[src/rtl/stall_timer.sv]
// stall_timer: multi-channel programmable PC-stall timer.
// Each channel turns a rising edge on its request line into a stall of a
// programmed number of cycles; pcEn is low while any channel is stalling.
// A saturating statistic counts the cycles in which pcEn was low.
module stall_timer #(
   parameter int unsigned NUM_CH = 2,
   parameter int unsigned WIDTH  = 13,
   parameter int unsigned STAT_W = 16
) (
   input  logic                      clk,
   input  logic                      rst,
   input  logic [NUM_CH-1:0]         delayEn,
   input  logic [NUM_CH*WIDTH-1:0]   delayLen,
   input  logic [NUM_CH-1:0]         retrig,
   output logic                      pcEn,
   output logic [NUM_CH-1:0]         busy,
   output logic [NUM_CH-1:0]         done,
   output logic [STAT_W-1:0]         stallCycles
);

   logic [NUM_CH-1:0] prevQ;
   logic [NUM_CH-1:0] rise;
   logic [WIDTH-1:0]  cntQ [NUM_CH];
   logic [WIDTH-1:0]  cntD [NUM_CH];
   logic [NUM_CH-1:0] doneQ;
   logic [NUM_CH-1:0] doneD;
   logic [STAT_W-1:0] statQ;
   logic [STAT_W-1:0] statD;

   assign rise = delayEn & ~prevQ;

   // Per-channel counter next state: load on an accepted edge, else count down.
   always_comb begin
      for (int i = 0; i < NUM_CH; i++) begin
         cntD[i]  = cntQ[i];
         doneD[i] = 1'b0;
         if (rise[i] && ((cntQ[i] == '0) || retrig[i])) begin
            // A reload never reports expiry, even when it cancels (length 0).
            cntD[i] = delayLen[i*WIDTH +: WIDTH];
         end else if (cntQ[i] != '0) begin
            // A discarded edge (retrig = 0 while busy) lands here too.
            cntD[i]  = cntQ[i] - WIDTH'(1);
            doneD[i] = (cntQ[i] == WIDTH'(1));
         end
      end
   end

   // Busy flags and PC enable come straight from the counter registers.
   always_comb begin
      for (int i = 0; i < NUM_CH; i++) begin
         busy[i] = (cntQ[i] != '0);
      end
      pcEn = ~|busy;
   end

   // Stall statistic: count stalled cycles, hold at all-ones.
   always_comb begin
      statD = statQ;
      if (!pcEn && !(&statQ)) begin
         statD = statQ + STAT_W'(1);
      end
   end

   // State registers with synchronous reset taking priority over everything.
   always_ff @(posedge clk) begin
      if (rst) begin
         prevQ <= '0;
         doneQ <= '0;
         statQ <= '0;
         for (int i = 0; i < NUM_CH; i++) begin
            cntQ[i] <= '0;
         end
      end else begin
         prevQ <= delayEn;
         doneQ <= doneD;
         statQ <= statD;
         for (int i = 0; i < NUM_CH; i++) begin
            cntQ[i] <= cntD[i];
         end
      end
   end

   assign done        = doneQ;
   assign stallCycles = statQ;

endmodule

[config.mk]
export PLATFORM = asap7
export DESIGN_NAME = stall_timer
export DESIGN_NICKNAME = d
export VERILOG_FILES = /design/src/rtl/stall_timer.sv
export SDC_FILE = /design/constraint.sdc
export NUM_CORES = 1
export LEC_CHECK = 0
export BUFFER_PORTS_ARGS = -buffer_cell BUFx2_ASAP7_75t_R
export CAP_MARGIN = 40
export CORE_MARGIN = 3
export CORE_UTILIZATION = 35
export CORNER = TC
export DETAILED_ROUTE_END_ITERATION = 6
export PLACE_DENSITY = 0.56
export SLEW_MARGIN = 40
export SYNTH_ARGS = -nofsm -noshare
export SYNTH_HDL_FRONTEND = slang
export SYNTH_SLANG_ARGS = --single-unit
[constraint.sdc]
# times in ps, capacitances in fF
create_clock -name clk -period 440 [get_ports clk]
set_clock_uncertainty 15 [all_clocks]
set_input_delay 88 -clock clk [delete_from_list [all_inputs] [get_ports clk]]
set_output_delay 88 -clock clk [all_outputs]
set_load 10 [all_outputs]
==> run_results.csv, run 1 <==
group,metric,value,unit
power_and_ir_drop,p_leak,37.99,nW
worst_hold_path,hold_start,"rst",
setup_path,slowest_stage,"DFFHQNx1",
global_routing,grt_pass1_vias,2515,
setup_path,endpoint_kind,"primary output",
worst_hold_path,min_path_type,"in -> reg",
synthesis,synth_ff_type,"DFFHQNx1",
synthesis,synth.yosys.seq_area_share,36.21,%
timing,slew_headroom,71.03,%
synthesis,async_flop_share,0,%
die,initial_core_util,36.15,%
synthesis,yosys.cell_count.top_type,"DFFHQNx1",
setup_path,worstPathRequired,337,ps
detailed_routing,drt_iter0_drc,75,
job,drv_cap,0,
setup_path,cp.depth,4,
setup_path,reg2reg_from,"cntQ[0][1]$_SDFFE_PP0P_",
clock_network,numCtsBuffers,5,
timing,period_share,96.76,%
clock_network,h-tree-depth,2,
finish,num_antenna_cells,0,
clock_network,cts.sinks,46,
outcome,outcome,"completed",
die,die_area,265.3,um^2
detailed_routing,wl_per_cell,1.988,um
synthesis,synth.area.top_cells,"DFFHQNx1 (36%), OA21x2 (9.9%), AND2x2 (7.6%)",
power_and_ir_drop,irDropWorstVdd,4.111,mV
die,dieHeight,16.29,um
setup_path,ff2ff_setup_slack,91,ps
synthesis,synth_area,37.05,um^2
timing,tightest_slew,92.70,ps
synthesis,synth_common_cells,"DFFHQNx1 (46), OA21x2 (36), AND2x2 (32)",
die,coreArea,102.5,um^2
clock_network,clk_latency,58,ps
place,dp_hpwl,641,um
detailed_routing,vias_per_cell,6.506,
timing,fmax,2.349,GHz
setup_path,arrival,323,ps
setup_path,crit_path_frequent_cell,"AND4x2",
clock_network,cts-root-buf,"BUFx2",
synthesis,netlist_instances,286,
global_routing,track_usage,3.708,%
setup_path,path_buf_inv,1,
detailed_routing,wl,821,um
setup_path,worstRegToRegCells,6,
die,fp.dieW,16.29,um
synthesis,synth_cell_types,35,
global_routing,gr-total-overflow,0,
worst_hold_path,holdPathStages,2,
global_routing,grt_pass1_wl,1271,um
synthesis,syn_area_per_cell,0.1295,um^2
timing,rsz0062_at_grt,"false",
finish,nets,370,
finish,design_area,42.85,um^2
place,gp_congestion,0.5136,
setup_path,path_cells,"AND4x2 -> AND4x2 -> AND2x2 -> BUFx2",
power_and_ir_drop,power_density,12670,nW/um^2
die,io_pins,53,
clock_network,cts_tree,"done",
finish,drive_gt1_share,49.85,%
detailed_routing,vias,2687,
timing,setup_viol,0,
synthesis,yosys.area.top_type,"DFFHQNx1",
place,placed_cell_area,41.80,um^2
setup_path,reg2reg_to,"cntQ[0][6]$_SDFFE_PP0P_",
setup_path,critPathLaunchType,"flop",
clock_network,cts_max_path_buffers,2,
setup_path,crit_start,"cntQ[0][1]$_SDFFE_PP0P_",
setup_path,crit_path_max_fanout,11,
setup_path,crit_path_max_incr_delay,76,ps
detailed_routing,drc_errors,0,
timing,fin_setup_tns,0,ps
synthesis,ys_ff_latch,46,
setup_path,crit_path_end,"pcEn",
timing,hold-worst-slack,26.69,ps
clock_network,cts_resized,0,
synthesis,synth.net_count,318,
synthesis,netlist.area_leader.share,36.21,%
clock_network,path_clk_slew,45,ps
setup_path,critPathKind,"reg -> out",
setup_path,crit_family,"simple AND/OR/NAND/NOR gates",
detailed_routing,first_pass_iters,2,
die,num_rows,37,
place,io_buffers,52,
detailed_routing,ant_nets,0,
synthesis,synth_warnings,1,
global_routing,grt_max_degree,20,
timing,hold_viol_final,0,
finish,area_delta_synth_final,15.66,%
clock_network,holdBufCountCts,0,
timing,final-max-slew-violation-count,0,
timing,post-route-min-period,425.7,ps
-- power by group --
group | switching (mW) | total [mW] | internal, mW
combinational | 0.123 | 0.275 | 0.152
sequential | 0.0329 | 0.210 | 0.177
clock | 0.0434 | 0.0585 | 0.0151
-- registers in the layout, indices dropped and copies added (netlist names) --
signal       count
stallCycles     16
cntQ            26
done             2
prevQ            2
-- layout by cell type (no fill, tap or decap) --
cell,synthesis,final
AND4x2,5,5
AND3x1,12,12
AO211x2,2,2
INVx2,1,1
AND5x1,2,2
INVx3,0,2
BUFx2,6,57
AO32x1,2,2
OAI21x1,9,9
AND2x2,32,32
AND4x1,9,9
XOR2x2,1,1
BUFx3,4,7
INVx1,28,28
OR4x1,6,6
XNOR2x1,2,2
AND5x2,1,1
AO21x1,7,7
AND3x2,2,2
NOR2x1,10,10
AO221x1,1,1
NOR3x1,3,3
AND2x4,1,1
OA21x2,36,36
OR3x1,13,13
AO21x2,1,1
AOI21x1,11,11
AOI211x1,1,1
NAND2x1,7,7
XNOR2x2,8,8
OA211x2,9,9
OR2x2,2,2
DFFHQNx1,46,46
INVx5,0,1
AO221x2,1,1
OR5x1,1,1
-- what timing repair did --
item / in CTS / in global routing
pin swaps: 0 / 1
endpoints found under the setup margin: 2 / 2
setup buffers: 1 / 4
-- metal layers --
layer / wire (um) / up-vias / global-route usage (%)
M2: 330 / 1436 / 8.070
M3: 338 / 121 / 6.250
M1: - / 1097 / -
M7: 0 / - / 0
M6: 0 / 0 / 0
M5: 51 / 0 / 1.620
M4: 101 / 33 / 2.377
-- stage by stage --
| step | worst slack, ps | power [mW] | instances | util [%] |
|---|---|---|---|---|
| after floorplan | 98.21 | 0.4639 | 286 | - |
| after global placement | 72.16 | 0.4826 | 400 | 40.78 |
| after detailed placement | 68.62 | 0.4827 | 400 | 40.78 |
| after CTS | 2.168 | 0.5390 | 409 | 41.47 |
| after global routing | 0.08532 | 0.5642 | 413 | 41.81 |
| final | 14.25 | 0.5428 | 413 | 41.81 |
-- logic make-up after synthesis --
kind of cell / after synthesis / share of synthesized area (%)
xor+xnor: 11 / 4.841
buf+inv: 43 / 7.163
compound gates: 80 / 24.16
flops: 46 / 36.21
simple gates: 106 / 27.63
-- layout make-up --
class | count | area (um^2)
clock inverters | 3 | 0.2479
flip-flops and latches | 46 | 13.41
inverters | 29 | 1.283
multi-input cells | 197 | 20.98
repair buffers | 59 | 4.403
fillers | 537 | 59.65
well taps | 74 | 2.158
clock buffers | 5 | 0.3645
-- how the worst min path moves through the flow --
stage	slack (ps)	end
floorplan	47	done[0]$_SDFF_PP0_
global placement	53	done[0]$_SDFF_PP0_
detailed placement	53	done[0]$_SDFF_PP0_
CTS	25	prevQ[0]$_SDFF_PP0_
global route	21	prevQ[0]$_SDFF_PP0_
finish	27	stallCycles[10]$_SDFFE_PP0P_
No activity file was read; power rests on OpenSTA's default activity.
==> run 2: changes to the inputs <==
BUFFER_PORTS_ARGS = not set   (was -buffer_cell BUFx2_ASAP7_75t_R)
DONT_BUFFER_PORTS = 1   (was not set)
PLACE_DENSITY = 0.51   (was 0.56)
REMOVE_ABC_BUFFERS = 1   (was not set)
==> run_results.csv, run 2 (synthesis results as in run 1) <==
group,metric,value,unit
place,io_buffers,0,
timing,slew_headroom,54.07,%
global_routing,grt_pass1_vias,2176,
global_routing,grt_max_degree,22,
global_routing,track_usage,3.623,%
worst_hold_path,min_path_type,"in -> reg",
finish,final_util,37.58,%
die,initial_core_util,36.15,%
setup_path,arrival,323,ps
power_and_ir_drop,power_density,13510,nW/um^2
timing,period_share,96.90,%
setup_path,crit_path_frequent_cell,"AND4x2",
detailed_routing,vias,2481,
detailed_routing,drc_errors,0,
finish,multiInputGateArea,20.98,um^2
setup_path,crit_path_max_incr_delay,79,ps
finish,nets,313,
die,num_rows,37,
timing,setup_ws,13.62,ps
clock_network,clk_latency,56,ps
detailed_routing,first_pass_iters,3,
die,io_pins,53,
clock_network,cts.sinks,46,
setup_path,slowest_stage,"DFFHQNx1",
clock_network,cts-root-buf,"BUFx2",
clock_network,cts_setup_buffers,0,
detailed_routing,vias_per_cell,6.989,
clock_network,cts_max_path_buffers,2,
timing,setup_viol,0,
detailed_routing,wl_per_cell,2.299,um
detailed_routing,wl,816,um
clock_network,numCtsBuffers,5,
timing,post-route-min-period,426.4,ps
finish,final_common_cell,"DFFHQNx1",
finish,seqCellArea,13.41,um^2
place,dp_cells,347,
timing,rsz0062_at_grt,"false",
place,dp_worst_setup_slack,65.38,ps
place,gp_congestion,0.5113,
setup_path,ff2ff_setup_slack,76,ps
setup_path,endpoint_kind,"primary output",
clock_network,cts_tree,"done",
detailed_routing,ant_nets,0,
die,fp.dieW,16.29,um
timing,hold_viol_final,0,
finish,final_cell_mix,"DFFHQNx1 (46), OA21x2 (36), AND2x2 (32)",
finish,top_register,"cntQ",
setup_path,critPathLaunchType,"flop",
timing,final-max-slew-violation-count,0,
setup_path,path_cells,"AND4x2 -> AND4x2 -> AND2x2",
power_and_ir_drop,irDropWorstVdd,3.854,mV
finish,num_antenna_cells,0,
global_routing,grt_pass1_wl,1210,um
place,dp_hpwl,620.5,um
finish,fillers,526,
setup_path,crit_family,"simple AND/OR/NAND/NOR gates",
setup_path,critPathKind,"reg -> out",
detailed_routing,drt_iter0_drc,73,
setup_path,path_buf_inv,0,
finish,largest_reg_flops,26,
finish,drive_gt1_share,39.86,%
job,drv_cap,0,
finish,area_delta_synth_final,3.974,%
setup_path,worstPathRequired,337,ps
timing,fmax,2.345,GHz
clock_network,path_clk_slew,40,ps
power_and_ir_drop,p_leak,32.21,nW
clock_network,h-tree-depth,2,
setup_path,crit_path_max_fanout,14,
global_routing,gr-total-overflow,0,
timing,tightest_slew,147.0,ps
outcome,outcome,"completed",
finish,fin_cells,355,
die,coreArea,102.5,um^2
timing,fin_setup_tns,0,ps
die,die_area,265.3,um^2
die,dieHeight,16.29,um
-- run 2: cell count changes in the layout (fill, tap and decap cells not counted) --
cell,before,now
INVx3,2,0
INVx1,28,27
BUFx2,57,8
BUFx3,7,1
INVx5,1,0
INVx2,1,2
-- run 2: what timing repair did --
item,in CTS,in global routing
endpoints found under the setup margin,0,1
resized for setup,0,1
hold buffers,1,0
hold endpoints to repair,2,0
-- run 2: cell type report --
type / count / area share [%]
multi-input combinational: 197 / 54.47
tap: 74 / 5.602
timing repair buffer: 2 / 0.4164
sequential: 46 / 34.82
inverter: 29 / 3.369
clock buffer: 7 / 1.325
-- run 2: power by group --
| part | total [mW] | internal (mW) | switching, mW |
|---|---|---|---|
| registers | 0.211 | 0.177 | 0.0338 |
| logic | 0.255 | 0.138 | 0.118 |
| clock network | 0.0544 | 0.0161 | 0.0383 |
| total | 0.520 | 0.331 | 0.190 |
-- run 2: worst paths after layout --
check                      startpoint                      endpoint  depth (start not counted)
min reg2reg  cntQ[0][12]$_SDFFE_PP0P_            done[0]$_SDFF_PP0_                          1
min                               rst  stallCycles[15]$_SDFFE_PP0P_                          1
max reg2reg  cntQ[0][15]$_SDFFE_PP0P_      cntQ[0][25]$_SDFFE_PP0P_                          5
max           cntQ[0][0]$_SDFFE_PP0P_                          pcEn                          3
-- run 2: through the flow --
step                area (um^2)  hold slack [ps]  total power, mW
global placement          37.92            52.37           0.4732
detailed placement        37.92            49.91           0.4717
finish                    38.52            4.737           0.5205
CTS                       38.51            1.965           0.5229
floorplan                 35.68            47.47           0.4496
global route              38.52           0.5958           0.5417
-- run 2: per-layer routing --
metal,global-route usage [%],wire [um],vias up
M7,0,0,-
M6,0,0,0
M5,1.485,46,0
M4,2.628,96,35
M3,6.228,343,107
M2,7.558,329,1357
M1,-,-,982
==> run 3: changes to the inputs <==
CTS_BUF_LIST = BUFx4_ASAP7_75t_R   (was not set)
==> run_results.csv, run 3 (synthesis results as in run 1) <==
group,metric,value,unit
worst_hold_path,holdPathEnd,"cntQ[0][10]$_SDFFE_PP0P_",
global_routing,grt_pass1_vias,2169,
setup_path,reg2reg_to,"cntQ[0][25]$_SDFFE_PP0P_",
global_routing,grt_pass1_wl,1205,um
die,initial_core_util,36.15,%
setup_path,slowest_stage,"DFFHQNx1",
place,io_buffers,0,
setup_path,path_buf_inv,0,
setup_path,ff2ff_setup_slack,76,ps
finish,final_cell_mix,"DFFHQNx1 (46), OA21x2 (36), AND2x2 (32)",
clock_network,holdBufCountCts,0,
clock_network,cts.sinks,46,
finish,area_delta_synth_final,4.328,%
timing,fmax,2.370,GHz
timing,final-max-slew-violation-count,0,
detailed_routing,drc_errors,0,
timing,tightest_slew,146.9,ps
die,die_area,265.3,um^2
job,drv_cap,0,
clock_network,cts_resized,0,
detailed_routing,wl_per_cell,2.280,um
power_and_ir_drop,p_leak,32.50,nW
clock_network,path_clk_slew,25,ps
clock_network,clk_latency,57,ps
setup_path,crit_path_max_fanout,14,
timing,slew_headroom,54.10,%
outcome,outcome,"completed",
clock_network,cts_max_path_buffers,2,
die,fp.dieW,16.29,um
worst_hold_path,holdPathStages,1,
setup_path,worstPathRequired,337,ps
detailed_routing,wl,807,um
power_and_ir_drop,irDropWorstVdd,4.027,mV
finish,final_util,37.71,%
timing,fin_setup_tns,0,ps
timing,hold_viol_final,0,
setup_path,reg2reg_from,"cntQ[0][15]$_SDFFE_PP0P_",
power_and_ir_drop,power_density,13780,nW/um^2
detailed_routing,vias_per_cell,6.938,
global_routing,track_usage,3.600,%
setup_path,critPathKind,"reg -> out",
setup_path,crit_path_frequent_cell,"AND4x2",
setup_path,arrival,319,ps
die,coreArea,102.5,um^2
finish,final_common_cell,"DFFHQNx1",
clock_network,h-tree-depth,2,
setup_path,critPathLaunchType,"flop",
clock_network,cts-root-buf,"BUFx4",
clock_network,numCtsBuffers,5,
setup_path,path_cells,"AND4x2 -> AND4x2 -> AND2x2",
global_routing,grt_max_degree,22,
clock_network,cts_setup_buffers,0,
finish,top_register,"cntQ",
finish,largest_reg_flops,26,
clock_network,cts_tree,"done",
detailed_routing,wl_m3,335,um
die,dieHeight,16.29,um
detailed_routing,first_pass_iters,3,
detailed_routing,wirelength_m2,329,um
place,dp_hpwl,620.5,um
timing,setup_viol,0,
setup_path,endpoint_kind,"primary output",
timing,post-route-min-period,422.0,ps
finish,num_antenna_cells,0,
detailed_routing,wl_m4,95,um
place,gp_congestion,0.5113,
detailed_routing,ant_nets,0,
global_routing,gr-total-overflow,0,
worst_hold_path,hold_start,"rst",
timing,period_share,95.92,%
die,io_pins,53,
die,num_rows,37,
setup_path,crit_path_max_incr_delay,75,ps
timing,rsz0062_at_grt,"false",
setup_path,worstRegToRegCells,5,
finish,nets,312,
detailed_routing,vias,2456,
setup_path,crit_family,"simple AND/OR/NAND/NOR gates",
power_and_ir_drop,total_power,0.5327,mW
worst_hold_path,min_path_type,"in -> reg",
detailed_routing,drt_iter0_drc,60,
finish,drive_gt1_share,39.64,%
timing,hold-worst-slack,5.343,ps
## run 3: changes by cell type in the layout (fill, tap and decap cells not counted)
cell / before / now
BUFx2: 8 / 0
BUFx4: 0 / 7
## run 3: worst register-to-register path: stages (launching register included)
cell and delay, ps:
DFFHQNx1 70, AND5x2 51, AND4x1 76, INVx2 53, OA21x2 48, OA211x2 47
## run 3: final cells by class
cell class                      count  area [um^2]
Clock buffer                        7       0.7144
Fill cell                         527        63.85
Inverter                           29        1.298
Multi-Input combinational cell    197        20.98
Sequential cell                    46        13.41
Tap cell                           74        2.158
Timing Repair Buffer                1      0.08748
## run 3: per-stage QoR
stage               instance area, um^2  setup WS, ps  instances
finish                            38.65         17.97        354
global placement                  37.92         68.06        347
global route                      38.65         5.701        354
floorplan                         35.68         89.95        272
CTS                               38.64         7.114        354
detailed placement                37.92         65.38        347
## run 3: worst max path at each step
stage / start / end / cells past startpoint
floorplan: cntQ[0][0]$_SDFFE_PP0P_ / cntQ[0][6]$_SDFFE_PP0P_ / 5
global placement: cntQ[0][0]$_SDFFE_PP0P_ / cntQ[0][12]$_SDFFE_PP0P_ / 5
detailed placement: cntQ[0][0]$_SDFFE_PP0P_ / cntQ[0][12]$_SDFFE_PP0P_ / 5
CTS: cntQ[0][0]$_SDFFE_PP0P_ / busy[0] / 3
global route: cntQ[0][0]$_SDFFE_PP0P_ / pcEn / 3
finish: cntQ[0][0]$_SDFFE_PP0P_ / pcEn / 3
## run 3: metal layers
metal / GRT usage, % / part of all wire (%) / vias up
M1: - / - / 980
M2: 7.545 / 41 / 1327
M3: 6.161 / 42 / 114
M4: 2.599 / 12 / 35
M5: 1.485 / 5.8 / 0
M6: 0 / 0 / 0
M7: 0 / 0 / -
## run 3: where the power goes
| part | switching, mW | internal (mW) |
|---|---|---|
| clock network | 0.0382 | 0.0287 |
| logic | 0.117 | 0.138 |
| registers | 0.0338 | 0.177 |
